[src/rtl/console_rx_fifo.sv]
// console_rx_fifo: 8N1 console UART receiver feeding a byte FIFO that the
// CPU polls through reg_dat_re / reg_dat_do. An empty FIFO reads as 0.
// Optional feature macro: CONSOLE_RX_FRAMING_CHECK_EN. When defined, bytes with a
// bad stop bit are dropped and counted on rx_frame_err.
module console_rx_fifo #(
   parameter int          DEPTH_LOG2  = 4,
   parameter logic [31:0] DEFAULT_DIV = 32'd53333
) (
   input  logic                  clk,
   input  logic                  resetn,
   input  logic                  ser_rx,
   input  logic [3:0]            reg_div_we,
   input  logic [31:0]           reg_div_di,
   output logic [31:0]           reg_div_do,
   input  logic                  reg_dat_re,
   output logic [31:0]           reg_dat_do,
   output logic [DEPTH_LOG2:0]   rx_level,
   output logic                  rx_overrun
`ifdef CONSOLE_RX_FRAMING_CHECK_EN
   ,
   output logic [7:0]            rx_frame_err
`endif
);

   localparam int DEPTH = 2 ** DEPTH_LOG2;
   localparam logic [DEPTH_LOG2:0] FULL_LEVEL = (DEPTH_LOG2 + 1)'(DEPTH);
   localparam logic [DEPTH_LOG2:0] LEVEL_ONE  = (DEPTH_LOG2 + 1)'(1);

   localparam logic [1:0] ST_IDLE  = 2'd0;
   localparam logic [1:0] ST_START = 2'd1;
   localparam logic [1:0] ST_DATA  = 2'd2;
   localparam logic [1:0] ST_STOP  = 2'd3;

   logic                  rx_meta_reg, rx_sync_reg, rx_prev_reg;
   logic [7:0]            div_lane_reg [4];
   logic [31:0]           div_reg, div_eff;
   logic [31:0]           frame_div_reg, frame_div_next;
   logic [31:0]           timer_reg, timer_next;
   logic [1:0]            state_reg, state_next;
   logic [2:0]            bit_idx_reg, bit_idx_next;
   logic [7:0]            shift_reg, shift_next;
   logic                  push_req;
   logic                  frame_err_evt;

   logic [7:0]            mem [DEPTH];
   logic [DEPTH_LOG2-1:0] wr_ptr_reg, rd_ptr_reg;
   logic [DEPTH_LOG2:0]   level_reg;
   logic                  overrun_reg;
   logic                  fifo_empty, fifo_full, pop, push_ok, overflow;

   // Two-flop synchroniser plus one delay flop for falling-edge detection
   always_ff @(posedge clk) begin
      if (!resetn) begin
         rx_meta_reg <= 1'b1;
         rx_sync_reg <= 1'b1;
         rx_prev_reg <= 1'b1;
      end else begin
         rx_meta_reg <= ser_rx;
         rx_sync_reg <= rx_meta_reg;
         rx_prev_reg <= rx_sync_reg;
      end
   end

   // Divider register, one independently writable byte lane per generate slot
   genvar gi;
   generate
      for (gi = 0; gi < 4; gi++) begin : g_div_lane
         always_ff @(posedge clk) begin
            if (!resetn)
               div_lane_reg[gi] <= DEFAULT_DIV[gi*8 +: 8];
            else if (reg_div_we[gi])
               div_lane_reg[gi] <= reg_div_di[gi*8 +: 8];
         end
         assign div_reg[gi*8 +: 8] = div_lane_reg[gi];
      end
   endgenerate

   assign div_eff    = (div_reg < 32'd2) ? 32'd2 : div_reg;
   assign reg_div_do = div_reg;

   // Receiver next-state logic; the divider is frozen per frame at the start edge
   always_comb begin
      state_next     = state_reg;
      timer_next     = timer_reg;
      bit_idx_next   = bit_idx_reg;
      shift_next     = shift_reg;
      frame_div_next = frame_div_reg;
      push_req       = 1'b0;
      frame_err_evt  = 1'b0;
      case (state_reg)
         ST_IDLE: begin
            if (rx_prev_reg && !rx_sync_reg) begin
               frame_div_next = div_eff;
               timer_next     = div_eff >> 1;
               state_next     = ST_START;
            end
         end
         ST_START: begin
            if (timer_reg == 32'd0) begin
               if (rx_sync_reg) begin
                  state_next = ST_IDLE;
               end else begin
                  timer_next   = frame_div_reg - 32'd1;
                  bit_idx_next = 3'd0;
                  state_next   = ST_DATA;
               end
            end else begin
               timer_next = timer_reg - 32'd1;
            end
         end
         ST_DATA: begin
            if (timer_reg == 32'd0) begin
               shift_next = {rx_sync_reg, shift_reg[7:1]};
               timer_next = frame_div_reg - 32'd1;
               if (bit_idx_reg == 3'd7)
                  state_next = ST_STOP;
               else
                  bit_idx_next = bit_idx_reg + 3'd1;
            end else begin
               timer_next = timer_reg - 32'd1;
            end
         end
         default: begin
            if (timer_reg == 32'd0) begin
               state_next = ST_IDLE;
`ifdef CONSOLE_RX_FRAMING_CHECK_EN
               push_req      = rx_sync_reg;
               frame_err_evt = !rx_sync_reg;
`else
               push_req      = 1'b1;
`endif
            end else begin
               timer_next = timer_reg - 32'd1;
            end
         end
      endcase
   end

   // Receiver state registers; reset aborts any frame in progress
   always_ff @(posedge clk) begin
      if (!resetn) begin
         state_reg     <= ST_IDLE;
         timer_reg     <= 32'd0;
         bit_idx_reg   <= 3'd0;
         shift_reg     <= 8'd0;
         frame_div_reg <= 32'd0;
      end else begin
         state_reg     <= state_next;
         timer_reg     <= timer_next;
         bit_idx_reg   <= bit_idx_next;
         shift_reg     <= shift_next;
         frame_div_reg <= frame_div_next;
      end
   end

   assign fifo_empty = (level_reg == '0);
   assign fifo_full  = (level_reg == FULL_LEVEL);
   assign pop        = reg_dat_re && !fifo_empty;
   assign push_ok    = push_req && (!fifo_full || pop);
   assign overflow   = push_req && fifo_full && !pop;

   // FIFO storage; a simultaneous pop frees the slot so a full FIFO still accepts
   always_ff @(posedge clk) begin
      if (push_ok)
         mem[wr_ptr_reg] <= shift_reg;
   end

   // FIFO pointers, fill level and sticky overrun (set beats clear)
   always_ff @(posedge clk) begin
      if (!resetn) begin
         wr_ptr_reg  <= '0;
         rd_ptr_reg  <= '0;
         level_reg   <= '0;
         overrun_reg <= 1'b0;
      end else begin
         if (push_ok)
            wr_ptr_reg <= wr_ptr_reg + 1'b1;
         if (pop)
            rd_ptr_reg <= rd_ptr_reg + 1'b1;
         if (push_ok && !pop)
            level_reg <= level_reg + LEVEL_ONE;
         else if (pop && !push_ok)
            level_reg <= level_reg - LEVEL_ONE;
         if (overflow)
            overrun_reg <= 1'b1;
         else if (pop)
            overrun_reg <= 1'b0;
      end
   end

   assign reg_dat_do = fifo_empty ? 32'h0 : {24'h0, mem[rd_ptr_reg]};
   assign rx_level   = level_reg;
   assign rx_overrun = overrun_reg;

`ifdef CONSOLE_RX_FRAMING_CHECK_EN
   logic [7:0] frame_err_reg;

   // Saturating count of frames whose stop bit sampled low
   always_ff @(posedge clk) begin
      if (!resetn)
         frame_err_reg <= 8'd0;
      else if (frame_err_evt && frame_err_reg != 8'hFF)
         frame_err_reg <= frame_err_reg + 8'd1;
   end

   assign rx_frame_err = frame_err_reg;
`endif

endmodule

[config.mk]
export PLATFORM = ihp-sg13g2
export DESIGN_NAME = console_rx_fifo
export DESIGN_NICKNAME = d
export VERILOG_FILES = /design/src/rtl/console_rx_fifo.sv
export SDC_FILE = /design/constraint.sdc
export NUM_CORES = 1
export LEC_CHECK = 0
export ABC_AREA = 1
export BUFFER_PORTS_ARGS = -buffer_cell sg13g2_buf_2
export CAP_MARGIN = 20
export CORE_MARGIN = 25
export CORE_UTILIZATION = 28
export CTS_BUF_LIST = sg13g2_buf_4 sg13g2_buf_8 sg13g2_buf_16
export DETAILED_ROUTE_END_ITERATION = 10
export SLEW_MARGIN = 20
export SYNTH_ARGS = -nofsm -noshare
export SYNTH_HDL_FRONTEND = slang
export SYNTH_SLANG_ARGS = --single-unit
[constraint.sdc]
create_clock -name clk -period 3 [get_ports clk]
set_input_delay 0.3 -clock clk [delete_from_list [all_inputs] [get_ports clk]]
set_output_delay 0.3 -clock clk [all_outputs]
set_load 0.01 [all_outputs]
[ihp-sg13g2_excerpts/config.mk]
# From ihp-sg13g2/config.mk (excerpt)
# The design's config.mk overrides what is set with ?=.
export DONT_USE_CELLS += \
sg13g2_lgcp_1 \
sg13g2_sighold \
sg13g2_slgcp_1 \
sg13g2_dfrbp_2
export IO_PLACER_V ?= Metal2
export IO_PLACER_H ?= Metal3
export MIN_ROUTING_LAYER    ?= Metal2
export MAX_ROUTING_LAYER    ?= Metal5
[ihp-sg13g2_excerpts/tech.lef]
# From ihp-sg13g2/lef/sg13g2_tech.lef (excerpt)
LAYER Metal1
  TYPE ROUTING ;
  DIRECTION HORIZONTAL ;
  PITCH 0.42 ;
  WIDTH 0.16 ;
END Metal1
LAYER Metal2
  TYPE ROUTING ;
  DIRECTION VERTICAL ;
  PITCH 0.48 ;
  WIDTH 0.20 ;
END Metal2
LAYER Metal3
  TYPE ROUTING ;
  DIRECTION HORIZONTAL ;
  PITCH 0.42 ;
  WIDTH 0.20 ;
END Metal3
LAYER Metal4
  TYPE ROUTING ;
  DIRECTION VERTICAL ;
  PITCH 0.48 ;
  WIDTH 0.20 ;
END Metal4
LAYER Metal5
  TYPE ROUTING ;
  DIRECTION HORIZONTAL ;
  PITCH 0.42 ;
  WIDTH 0.20 ;
END Metal5
# From ihp-sg13g2/lef/sg13g2_stdcell.lef (excerpt)
SITE CoreSite
  CLASS CORE ;
  SIZE 0.48 BY 3.78 ;
END CoreSite
[ihp-sg13g2_excerpts/setRC.tcl]
# From ihp-sg13g2/setRC.tcl (excerpt)
# kohm/um and pF/um, for estimates until the routed wires are extracted.
set_layer_rc -layer Metal2 -resistance 2.53519E-03 -capacitance 1.69121E-04
set_layer_rc -layer Metal3 -resistance 1.54329E-03 -capacitance 1.82832E-04
set_layer_rc -layer Metal4 -resistance 6.31424E-04 -capacitance 1.66454E-04
set_layer_rc -layer Metal5 -resistance 6.84051E-04 -capacitance 8.57431E-05
set_wire_rc -signal -resistance 2.07259E-03 -capacitance 1.73072E-04
set_wire_rc -clock -resistance 2.48603E-03 -capacitance 1.44812E-04
[ihp-sg13g2_excerpts/cells.lib]
/* Parts of the Liberty data used for synthesis and timing (excerpt, values as in the source). It
   holds, for a selection of cell families, the type with the most instances after synthesis of run
   1. Some cells of the worst setup path after layout of run 1 are included. Some of that path's
   arcs have their delay table, in full. Everything else is left out. */
/* ihp-sg13g2/lib/sg13g2_stdcell_typ_1p20V_25C.lib */
library (sg13g2_stdcell_typ_1p20V_25C) {
  delay_model : table_lookup;
  capacitive_load_unit (1,pf);
  leakage_power_unit : "1pW";
  time_unit : "1ns";
  voltage_unit : "1V";
  nom_temperature : 25;
  nom_voltage : 1.2;
  operating_conditions (sg13g2_stdcell_typ_1p20V_25C) {
    process : 1;
    temperature : 25;
    voltage : 1.2;
  }
  lu_table_template (TIMING_DELAY_7x7ds1) {
    variable_1 : input_net_transition;
    variable_2 : total_output_net_capacitance;
  }
  cell (sg13g2_a21oi_1) {
    area : 9.072;
    cell_leakage_power : 114.477;
    pin (Y) {
      direction : "output";
      function : "!((A1*A2)+B1)";
    }
    pin (A1) {
      direction : "input";
      capacitance : 0.00301392;
    }
    pin (A2) {
      direction : "input";
      capacitance : 0.00304949;
    }
    pin (B1) {
      direction : "input";
      capacitance : 0.00287829;
    }
  }
  cell (sg13g2_dfrbpq_1) {
    area : 48.9888;
    cell_leakage_power : 510.516;
    pin (Q) {
      direction : "output";
      function : "IQ";
      timing () {
        related_pin : "CLK";
        timing_sense : non_unate;
        timing_type : rising_edge;
        cell_fall (TIMING_DELAY_7x7ds1) {
          index_1 ("0.0186, 0.0966, 0.174, 0.3294, 0.6408, 1.263, 2.5074");
          index_2 ("0.001, 0.0234, 0.039, 0.0648, 0.108, 0.18, 0.3");
          values ( \
            "0.154285, 0.209118, 0.243731, 0.300859, 0.396453, 0.555453, 0.820278", \
            "0.191894, 0.246853, 0.281603, 0.338701, 0.434144, 0.593605, 0.857955", \
            "0.217177, 0.272107, 0.306819, 0.363899, 0.459339, 0.618299, 0.883161", \
            "0.253708, 0.308658, 0.343414, 0.400468, 0.495945, 0.654813, 0.919667", \
            "0.304544, 0.359502, 0.394272, 0.451322, 0.546755, 0.705678, 0.97054", \
            "0.373717, 0.428682, 0.463415, 0.520528, 0.615938, 0.774976, 1.03977", \
            "0.460282, 0.51517, 0.549932, 0.607023, 0.702482, 0.861511, 1.12629" \
          );
        }
      }
    }
    pin (CLK) {
      direction : "input";
      capacitance : 0.00276968;
    }
    pin (D) {
      direction : "input";
      capacitance : 0.00141962;
    }
    pin (RESET_B) {
      direction : "input";
      capacitance : 0.00508666;
    }
    ff (IQ,IQN) {
      clear : "RESET_B'";
      clocked_on : "CLK";
      next_state : "D";
    }
  }
  cell (sg13g2_inv_1) {
    area : 5.4432;
    cell_leakage_power : 63.0032;
    pin (Y) {
      direction : "output";
      function : "!(A)";
    }
    pin (A) {
      direction : "input";
      capacitance : 0.00286745;
    }
  }
  cell (sg13g2_nand2_1) {
    area : 7.2576;
    cell_leakage_power : 81.2456;
    pin (Y) {
      direction : "output";
      function : "!(A*B)";
    }
    pin (A) {
      direction : "input";
      capacitance : 0.00288593;
    }
    pin (B) {
      direction : "input";
      capacitance : 0.00297812;
    }
  }
  cell (sg13g2_nand2_2) {
    area : 10.8864;
    pin (Y) {
      direction : "output";
      function : "!(A*B)";
      timing () {
        related_pin : "A";
        timing_sense : negative_unate;
        timing_type : combinational;
        cell_fall (TIMING_DELAY_7x7ds1) {
          index_1 ("0.0186, 0.0966, 0.174, 0.3294, 0.6408, 1.263, 2.5074");
          index_2 ("0.001, 0.0468, 0.078, 0.1296, 0.216, 0.36, 0.6");
          values ( \
            "0.027759, 0.128487, 0.194985, 0.3049, 0.488909, 0.795165, 1.30555", \
            "0.0486642, 0.169885, 0.237191, 0.347275, 0.531201, 0.837848, 1.34838", \
            "0.0604594, 0.205843, 0.277278, 0.388975, 0.572965, 0.879277, 1.39052", \
            "0.0763355, 0.262417, 0.345925, 0.467489, 0.655471, 0.962134, 1.4726", \
            "0.099341, 0.346731, 0.452737, 0.598365, 0.809961, 1.12933, 1.64114", \
            "0.131764, 0.467953, 0.607116, 0.796369, 1.05556, 1.42464, 1.97195", \
            "0.178595, 0.631576, 0.82412, 1.07624, 1.41814, 1.88283, 2.53313" \
          );
        }
      }
    }
    pin (A) {
      direction : "input";
      capacitance : 0.00559162;
    }
    pin (B) {
      direction : "input";
      capacitance : 0.00571313;
    }
  }
  cell (sg13g2_nor2_2) {
    area : 10.8864;
    pin (Y) {
      direction : "output";
      function : "!(A+B)";
      timing () {
        related_pin : "A";
        timing_sense : negative_unate;
        timing_type : combinational;
        cell_rise (TIMING_DELAY_7x7ds1) {
          index_1 ("0.0186, 0.0966, 0.174, 0.3294, 0.6408, 1.263, 2.5074");
          index_2 ("0.001, 0.0234, 0.039, 0.0648, 0.108, 0.18, 0.3");
          values ( \
            "0.0393946, 0.106203, 0.15156, 0.226241, 0.351065, 0.55913, 0.905332", \
            "0.0627281, 0.136898, 0.183051, 0.258155, 0.383367, 0.591488, 0.938075", \
            "0.0745904, 0.16073, 0.209575, 0.286174, 0.411712, 0.620061, 0.966714", \
            "0.0886413, 0.198483, 0.254663, 0.338018, 0.468399, 0.678387, 1.02547", \
            "0.103554, 0.253653, 0.325128, 0.424193, 0.570256, 0.792368, 1.14477", \
            "0.12346, 0.326083, 0.422011, 0.551189, 0.728166, 0.984079, 1.36435", \
            "0.151259, 0.4223, 0.551574, 0.725507, 0.961217, 1.27751, 1.72753" \
          );
        }
      }
    }
    pin (A) {
      direction : "input";
      capacitance : 0.00580332;
    }
    pin (B) {
      direction : "input";
      capacitance : 0.00560432;
    }
  }
  cell (sg13g2_o21ai_1) {
    area : 9.072;
    cell_leakage_power : 126.64;
    pin (Y) {
      direction : "output";
      function : "!((A1+A2)*B1)";
    }
    pin (A1) {
      direction : "input";
      capacitance : 0.00337155;
    }
    pin (A2) {
      direction : "input";
      capacitance : 0.0033406;
    }
    pin (B1) {
      direction : "input";
      capacitance : 0.00320963;
    }
  }
}
## Cells and area after synthesis of run 1, for the excerpt's cell types

Cells by type:

| library cell | count | total area (um^2) |
|---|---|---|
| o21ai_1 | 306 | 2776.0 |
| dfrbpq_1 | 258 | 12639.1 |
| nand2_1 | 235 | 1705.5 |
| inv_1 | 201 | 1094.1 |
| a21oi_1 | 179 | 1623.9 |
| nand2_2 | 22 | 239.5 |
| nor2_2 | 5 | 54.4 |
| types not in the excerpt (24) | 438 | 4047.2 |
| all cells | 1644 | 24179.8 |

## Worst setup path after layout of run 1, arc by arc

Extracted parasitics: loads include the wires, and delays are computed at the effective capacitance, not at the whole load.

- Path type: register to register
- Clock arrival at the launching flip-flop: 0.2627 ns

Arcs:

| library cell | pins | edge in and out | wire delay to the input (ns) | slew at the input (ns) | load capacitance (pF) | arc delay (ns) |
|---|---|---|---|---|---|---|
| dfrbpq_1 | CLK to Q | rise to fall | 0.0000 | 0.0243 | 0.0175 | 0.1974 |
| nor2_2 | A to Y | fall to rise | 0.0001 | 0.0615 | 0.0096 | 0.0794 |
| nand4_1 | A to Y | rise to fall | 0.0002 | 0.0619 | 0.0175 | 0.2064 |
| nor3_2 | C to Y | fall to rise | 0.0003 | 0.2200 | 0.0150 | 0.1632 |
| nand4_1 | D to Y | rise to fall | 0.0000 | 0.1488 | 0.0129 | 0.2192 |
| nor3_2 | C to Y | fall to rise | 0.0002 | 0.1745 | 0.0163 | 0.1605 |
| nand3_1 | C to Y | rise to fall | 0.0002 | 0.1498 | 0.0162 | 0.1942 |
| nor2b_2 | A to Y | fall to rise | 0.0002 | 0.1584 | 0.0288 | 0.1622 |
| nand3_1 | A to Y | rise to fall | 0.0004 | 0.1511 | 0.0150 | 0.1815 |
| nor2_2 | B to Y | fall to rise | 0.0003 | 0.1668 | 0.0209 | 0.1478 |
| nand2_2 | A to Y | rise to fall | 0.0006 | 0.1267 | 0.0177 | 0.1008 |
| nor2_2 | B to Y | fall to rise | 0.0002 | 0.0787 | 0.0381 | 0.1689 |
| nand2_2 | A to Y | rise to fall | 0.0004 | 0.1721 | 0.0121 | 0.0952 |
| nor2_2 | B to Y | fall to rise | 0.0001 | 0.0701 | 0.0301 | 0.1415 |
| buf_1 | A to X | rise to rise | 0.0003 | 0.1405 | 0.0325 | 0.1866 |
| nor2_1 | B to Y | rise to fall | 0.0002 | 0.1383 | 0.0070 | 0.0730 |
| a21oi_1 | B1 to Y | fall to rise | 0.0001 | 0.0491 | 0.0033 | 0.0688 |

- Data arrival time: 2.8130 ns
- Data required time: 3.1390 ns
- Setup slack: 0.3260 ns

==> results of run 1 <==
==> repair_timing <==
| item | 4_1_cts | 5_1_grt |
|---|---|---|
| setup buffers | 0 | 3 |
| endpoints found under the setup margin | 0 | 36 |
| resized for setup | 0 | 0 |
| hold buffers | 0 | 0 |
==> cell usage after synthesis <==
cell type / count / area share
a21o_1: 20 / 0.011
a21oi_1: 179 / 0.067
a221oi_1: 10 / 0.0060
a22oi_1: 19 / 0.0085
and2_1: 11 / 0.0041
buf_1: 126 / 0.038
buf_2: 9 / 0.0034
buf_4: 9 / 0.0054
buf_8: 1 / 0.00098
dfrbpq_1: 258 / 0.52
inv_1: 201 / 0.045
inv_2: 1 / 0.00030
nand2_1: 235 / 0.071
nand2_2: 22 / 0.0099
nand2b_1: 8 / 0.0030
nand3_1: 40 / 0.015
nand3b_1: 2 / 0.0011
nand4_1: 8 / 0.0036
nor2_1: 78 / 0.023
nor2_2: 5 / 0.0023
nor2b_1: 18 / 0.0068
nor2b_2: 1 / 0.00053
nor3_1: 22 / 0.0083
nor3_2: 6 / 0.0041
nor4_1: 27 / 0.012
o21ai_1: 306 / 0.11
or3_1: 1 / 0.00053
tiehi: 1 / 0.00030
tielo: 1 / 0.00030
xnor2_1: 17 / 0.010
xor2_1: 2 / 0.0012
==> routing by layer <==
metal / GRT usage / vias to the layer above / share of wire
Metal1: - / 6134 / -
Metal3: 0.0909 / 177 / 0.46
Metal5: 0 / - / 0.00049
Metal2: 0.127 / 5138 / 0.51
Metal4: 0.000360 / 2 / 0.021
==> cell type report <==
| type | count | area, µm² |
|---|---|---|
| fillers | 5577 | 56300 |
| flip-flops and latches | 258 | 12600 |
| multi-input cells | 1037 | 9280 |
| clock buffers | 50 | 2270 |
| tie cells | 282 | 2050 |
| repair buffers | 220 | 1750 |
| inverters | 202 | 1100 |
==> kinds of logic (layout without fill, tap and decap cells) <==
family / after synthesis / after routing / synth area share
other: 2 / 282 / 0.000600
AND/OR/NAND/NOR: 484 / 484 / 0.165
XOR/XNOR: 19 / 19 / 0.0114
AO/OA/AOI/OAI: 534 / 534 / 0.207
buffers and inverters: 347 / 472 / 0.0931
flip-flops: 258 / 258 / 0.523
==> power by group through the flow <==
stage / combinational (mW) / clock, mW / sequential (mW)
after global placement: 1.79 / 0 / 5.27
after CTS: 1.83 / 3.57 / 5.24
final: 1.85 / 3.53 / 5.24
after floorplan: 1.35 / 0 / 5.21
after global routing: 2.10 / 3.70 / 5.27
after detailed placement: 1.82 / 0 / 5.28
==> worst min path at each step <==
stage                                start                                to
2_1_floorplan       rx_meta_reg$_SDFF_PN1_            rx_sync_reg$_SDFF_PN1_
4_1_cts                     reg_div_di[14]  div_lane_reg[1][6]$_SDFFCE_PN1P_
3_5_place_dp   bit_idx_reg[2]$_SDFFE_PN0P_       bit_idx_reg[2]$_SDFFE_PN0P_
6_report                            ser_rx            rx_meta_reg$_SDFF_PN1_
3_3_place_gp    rd_ptr_reg[3]$_SDFFE_PN0P_                          register
5_1_grt                     reg_div_di[14]  div_lane_reg[1][6]$_SDFFCE_PN1P_
==> per-stage QoR <==
stage	hold WS [ps]	total power, mW	utilization	instances
after floorplan	253	6.55	-	1924
after global placement	272	7.06	0.314	1996
after detailed placement	277	7.09	0.314	1996
after CTS	168	10.7	0.340	2046
after global routing	183	11.1	0.341	2049
final	202	10.6	0.341	2049
==> results.json, run 1 <==
{
  "grt_antenna_before_repair": 0,
  "skew_ps": 5.44,
  "finalInstanceArea_mm2": 0.0291,
  "critical_path_class": "reg -> reg",
  "slowest_delay_ps": 220,
  "ys_warn_count": 1,
  "largest_reg_flops": 128,
  "final_common_cell": "o21ai_1",
  "drive_above_1_share": 0.0835,
  "syn_to_final_growth_pct": 20.3,
  "synth.avg_cell_area_um2": 14.7,
  "cp-endpoint": "mem[15][1]$_DFFE_PP_",
  "worstRegToRegCells": 16,
  "syn_inst": 1644,
  "clock_latency_ps": 270,
  "finalSetupViolations": 0,
  "outcome": "finished, final reports clean",
  "r2r-end": "mem[15][1]$_DFFE_PP_",
  "chipHeight_um": 344,
  "critPathSlowestCell": "nand4_1",
  "crit_path_start": "timer_reg[0]$_SDFFE_PN0P_",
  "nWellTaps": 0,
  "grt_overflow": 0,
  "ys_types": 31,
  "htree_levels": 3,
  "clockPowerShare": 0.333,
  "path_depth": 16,
  "fin_crit_ps": 2670,
  "cts_buffers": 42,
  "seq_power_share": 0.493,
  "setup_slack_ps": 326,
  "routedWlPerCell_um": 23.9,
  "whs_path_depth": 2,
  "crit_fanout": 8,
  "grt_max_degree": 9,
  "ant_nets": 0,
  "required_ps": 3140,
  "firstDrtPassIters": 5,
  "synth_seq_cells": 258,
  "dpl-instance-area_mm2": 0.0268,
  "rsz0062_at_grt": "false",
  "startpoint_type": "register",
  "rows": 77,
  "track_usage": 0.0537,
  "antenna_cells": 0,
  "fin_nets": 2083,
  "leakagePower_nw": 3640,
  "syn-cell-area_mm2": 0.0242,
  "layout_common_cells": "o21ai_1, dfrbpq_1, tiehi, nand2_1, inv_1",
  "dr_wl_metal4_um": 1050,
  "drt_wl_total_um": 49100,
  "drv_fanout": 0,
  "die_w_um": 344,
  "worst-path-buf-inv": 1,
  "cell_internal_pwr_mw": 8.13,
  "drv_slew": 0,
  "crit_path_end_kind": "register",
  "ioPinCount": 110,
  "grt_pass1_vias": 11700,
  "gp_congestion": 0.535,
  "clock_sinks": 258,
  "dieArea_mm2": 0.118,
  "power_frac_comb": 0.174,
  "initial_core_util": 0.283,
  "period_share": 0.891,
  "portBuffers": 85,
  "ys_seq_area_frac": 0.523,
  "first_iter_violations": 615,
  "slew_headroom": 0.876,
  "max_freq_ghz": 0.374,
  "setup_tns_ps": 0,
  "r2r-start": "timer_reg[0]$_SDFFE_PN0P_",
  "worstPathArrival_ps": 2810,
  "drc_errors": 0,
  "viasPerCell": 5.59,
  "regToRegSetupSlack_ps": 330,
  "grt_pass1_wl_um": 76300,
  "pre_cts_ws_ps": 237,
  "drv_cap": 0,
  "wl_metal2_um": 25200,
  "hpwl_um": 38300,
  "cts_max_path_buffers": 3,
  "cts_root_buffer": "buf_16",
  "hp-class": "in -> reg",
  "ir_worst_vdd_mv": 24.1,
  "switching_share": 0.234,
  "regMostFlops": "mem",
  "final-hold-violation-count": 0,
  "critPathTopFamily": "simple AND/OR/NAND/NOR gates",
  "core_mm2": 0.0854,
  "power_switching_mw": 2.49,
  "worst_pin_slew_ps": 312,
  "cts_tree": "done",
  "path_cells": "nor2_2, nand4_1, nor3_2, nand4_1, nor3_2, nand3_1, nor2b_2, nand3_1, nor2_2, nand2_2, nor2_2, nand2_2, nor2_2, buf_1, nor2_1, a21oi_1",
  "crit_top_cell": "nor2_2",
  "p_per_area_mw_per_mm2": 365,
  "path_clk_slew_ps": 20,
  "via_count": 11500,
  "wl_metal3_um": 22800
}
Note: power is estimated with default switching activity, not from simulation.
==> run 2, diff against run 1 <==
--- a/config.mk
+++ b/config.mk
@@ -14,2 +14,3 @@
 export DETAILED_ROUTE_END_ITERATION = 10
+export SETUP_SLACK_MARGIN = 0.05
 export SLEW_MARGIN = 20
==> constraint.sdc (replaced) <==
create_clock -name clk -period 3.2 [get_ports clk]
set_input_delay 0 -clock clk [delete_from_list [all_inputs] [get_ports clk]]
set_output_delay 0 -clock clk [all_outputs]
set_load 0.01 [all_outputs]
==> results.json, run 2 (synthesis results as in run 1) <==
{
  "outcome": "finished, final reports clean",
  "ir_worst_vdd_mv": 5.36,
  "gp_congestion": 0.535,
  "regMostFlops": "mem",
  "setup_tns_ps": 0,
  "cts_buffers": 42,
  "cts_root_buffer": "buf_16",
  "finalInstanceArea_mm2": 0.0297,
  "drv_fanout": 0,
  "via_count": 11600,
  "cts_resized": 0,
  "final_common_cell": "o21ai_1",
  "ant_nets": 0,
  "slew_headroom": 0.868,
  "cts_max_path_buffers": 3,
  "ioPinCount": 110,
  "max_freq_ghz": 0.357,
  "rows": 77,
  "clock_sinks": 258,
  "clock_latency_ps": 270,
  "viasPerCell": 5.58,
  "critPathTopFamily": "simple AND/OR/NAND/NOR gates",
  "routedWlPerCell_um": 24.3,
  "grt_antenna_before_repair": 0,
  "dieArea_mm2": 0.118,
  "drv_slew": 0,
  "firstDrtPassIters": 5,
  "layout_common_cells": "o21ai_1, dfrbpq_1, tiehi, nand2_1, inv_1",
  "dpl-instance-area_mm2": 0.0268,
  "fillers": 5457,
  "cts_tree": "done",
  "rsz0062_at_grt": "false",
  "crit_fanout": 8,
  "worstPathArrival_ps": 2930,
  "core_mm2": 0.0854,
  "critPathSlowestCell": "nand4_1",
  "slowest_delay_ps": 230,
  "total_power_mw": 10.0,
  "fin_crit_ps": 2800,
  "hp-class": "in -> reg",
  "largest_reg_flops": 128,
  "path_cells": "nor2_2, nand4_1, nor3_2, nand4_1, buf_2, nor3_2, nand3_1, nor2b_2, nand3_1, nor2_2, nand2_2, nor2_2, nand2_2, nor2_2, buf_1, nor2_1, a21oi_1",
  "drc_errors": 0,
  "skew_ps": 8.03,
  "crit_path_end_kind": "register",
  "nWellTaps": 0,
  "die_w_um": 344,
  "initial_core_util": 0.283,
  "finalSetupViolations": 0,
  "grt_max_degree": 9,
  "drt_wl_total_um": 50700,
  "drv_cap": 0,
  "syn_to_final_growth_pct": 22.7,
  "hpwl_um": 39300,
  "grt_pass1_wl_um": 78600,
  "period_share": 0.875,
  "portBuffers": 85,
  "drive_above_1_share": 0.0820,
  "grt_pass1_vias": 11800,
  "chipHeight_um": 344,
  "track_usage": 0.0557,
  "antenna_cells": 0,
  "fin_nets": 2119,
  "required_ps": 3330,
  "worst_pin_slew_ps": 330,
  "p_per_area_mw_per_mm2": 337,
  "startpoint_type": "register",
  "htree_levels": 3,
  "grt_overflow": 0,
  "first_iter_violations": 609,
  "leakagePower_nw": 3630,
  "critical_path_class": "reg -> reg",
  "path_clk_slew_ps": 20,
  "crit_top_cell": "nor2_2",
  "worst-path-buf-inv": 2,
  "final-hold-violation-count": 0
}
## run 2: changes by cell type in the layout (fill, tap and decap cells not counted)
cell,previous run,this run
dlygate4sd3_1,0,37
buf_1,134,133
## run 2: repair_timing
action,4_1_cts,5_1_grt
hold endpoints to repair,33,0
hold buffers,37,0
setup buffers,0,3
endpoints found under the setup margin,0,1
## run 2: metrics by stage
step / hold slack, ps / util / cells / worst slack [ps]
global route: 1.29 / 0.348 / 2085 / 148
CTS: 4.87 / 0.347 / 2082 / 347
global placement: 172 / 0.314 / 1995 / 580
finish: 18.0 / 0.348 / 2085 / 401
detailed placement: 171 / 0.314 / 1995 / 392
floorplan: 96.8 / - / 1924 / 1050
## run 2: final cells by class
class                   count  area [µm²]  share of cell area
tie cells                 282        2050              0.0690
flip-flops and latches    258       12600               0.426
repair buffers            256        2350              0.0792
multi-input cells        1037        9280               0.313
inverters                 202        1100              0.0371
clock buffers              50        2270              0.0764
## run 2: path summary, 6_finish.rpt
kind / start / endpoint / slack [ps] / cells past startpoint
worst max-delay path: timer_reg[0]$_SDFFE_PN0P_ / mem[15][2]$_DFFE_PP_ / 400 / 17
worst min register to register: rd_ptr_reg[3]$_SDFFE_PN0P_ / rd_ptr_reg[3]$_SDFFE_PN0P_ / 280 / 1
worst max register to register: timer_reg[0]$_SDFFE_PN0P_ / mem[15][2]$_DFFE_PP_ / 400 / 17
worst min-delay path: reg_dat_re / rx_overrun$_SDFFE_PN0P_ / 20 / 4
## run 2: tightest hold or removal path, stage by stage
cell and delay [ps]:
buf_2 60, nor3_1 70, nand2_1 60, a21oi_1 50
## run 2: where the power goes
part / internal [mW] / switching (mW)
combinational: 0.636 / 1.13
clock: 2.27 / 1.03
sequential: 4.74 / 0.185
total: 7.64 / 2.35
## run 2: layer usage
layer	vias up	GRT usage	wire [µm]
Metal1	6193	-	-
Metal5	-	0	0
Metal3	212	0.0950	23600
Metal2	5233	0.130	26000
Metal4	0	0.000611	1100
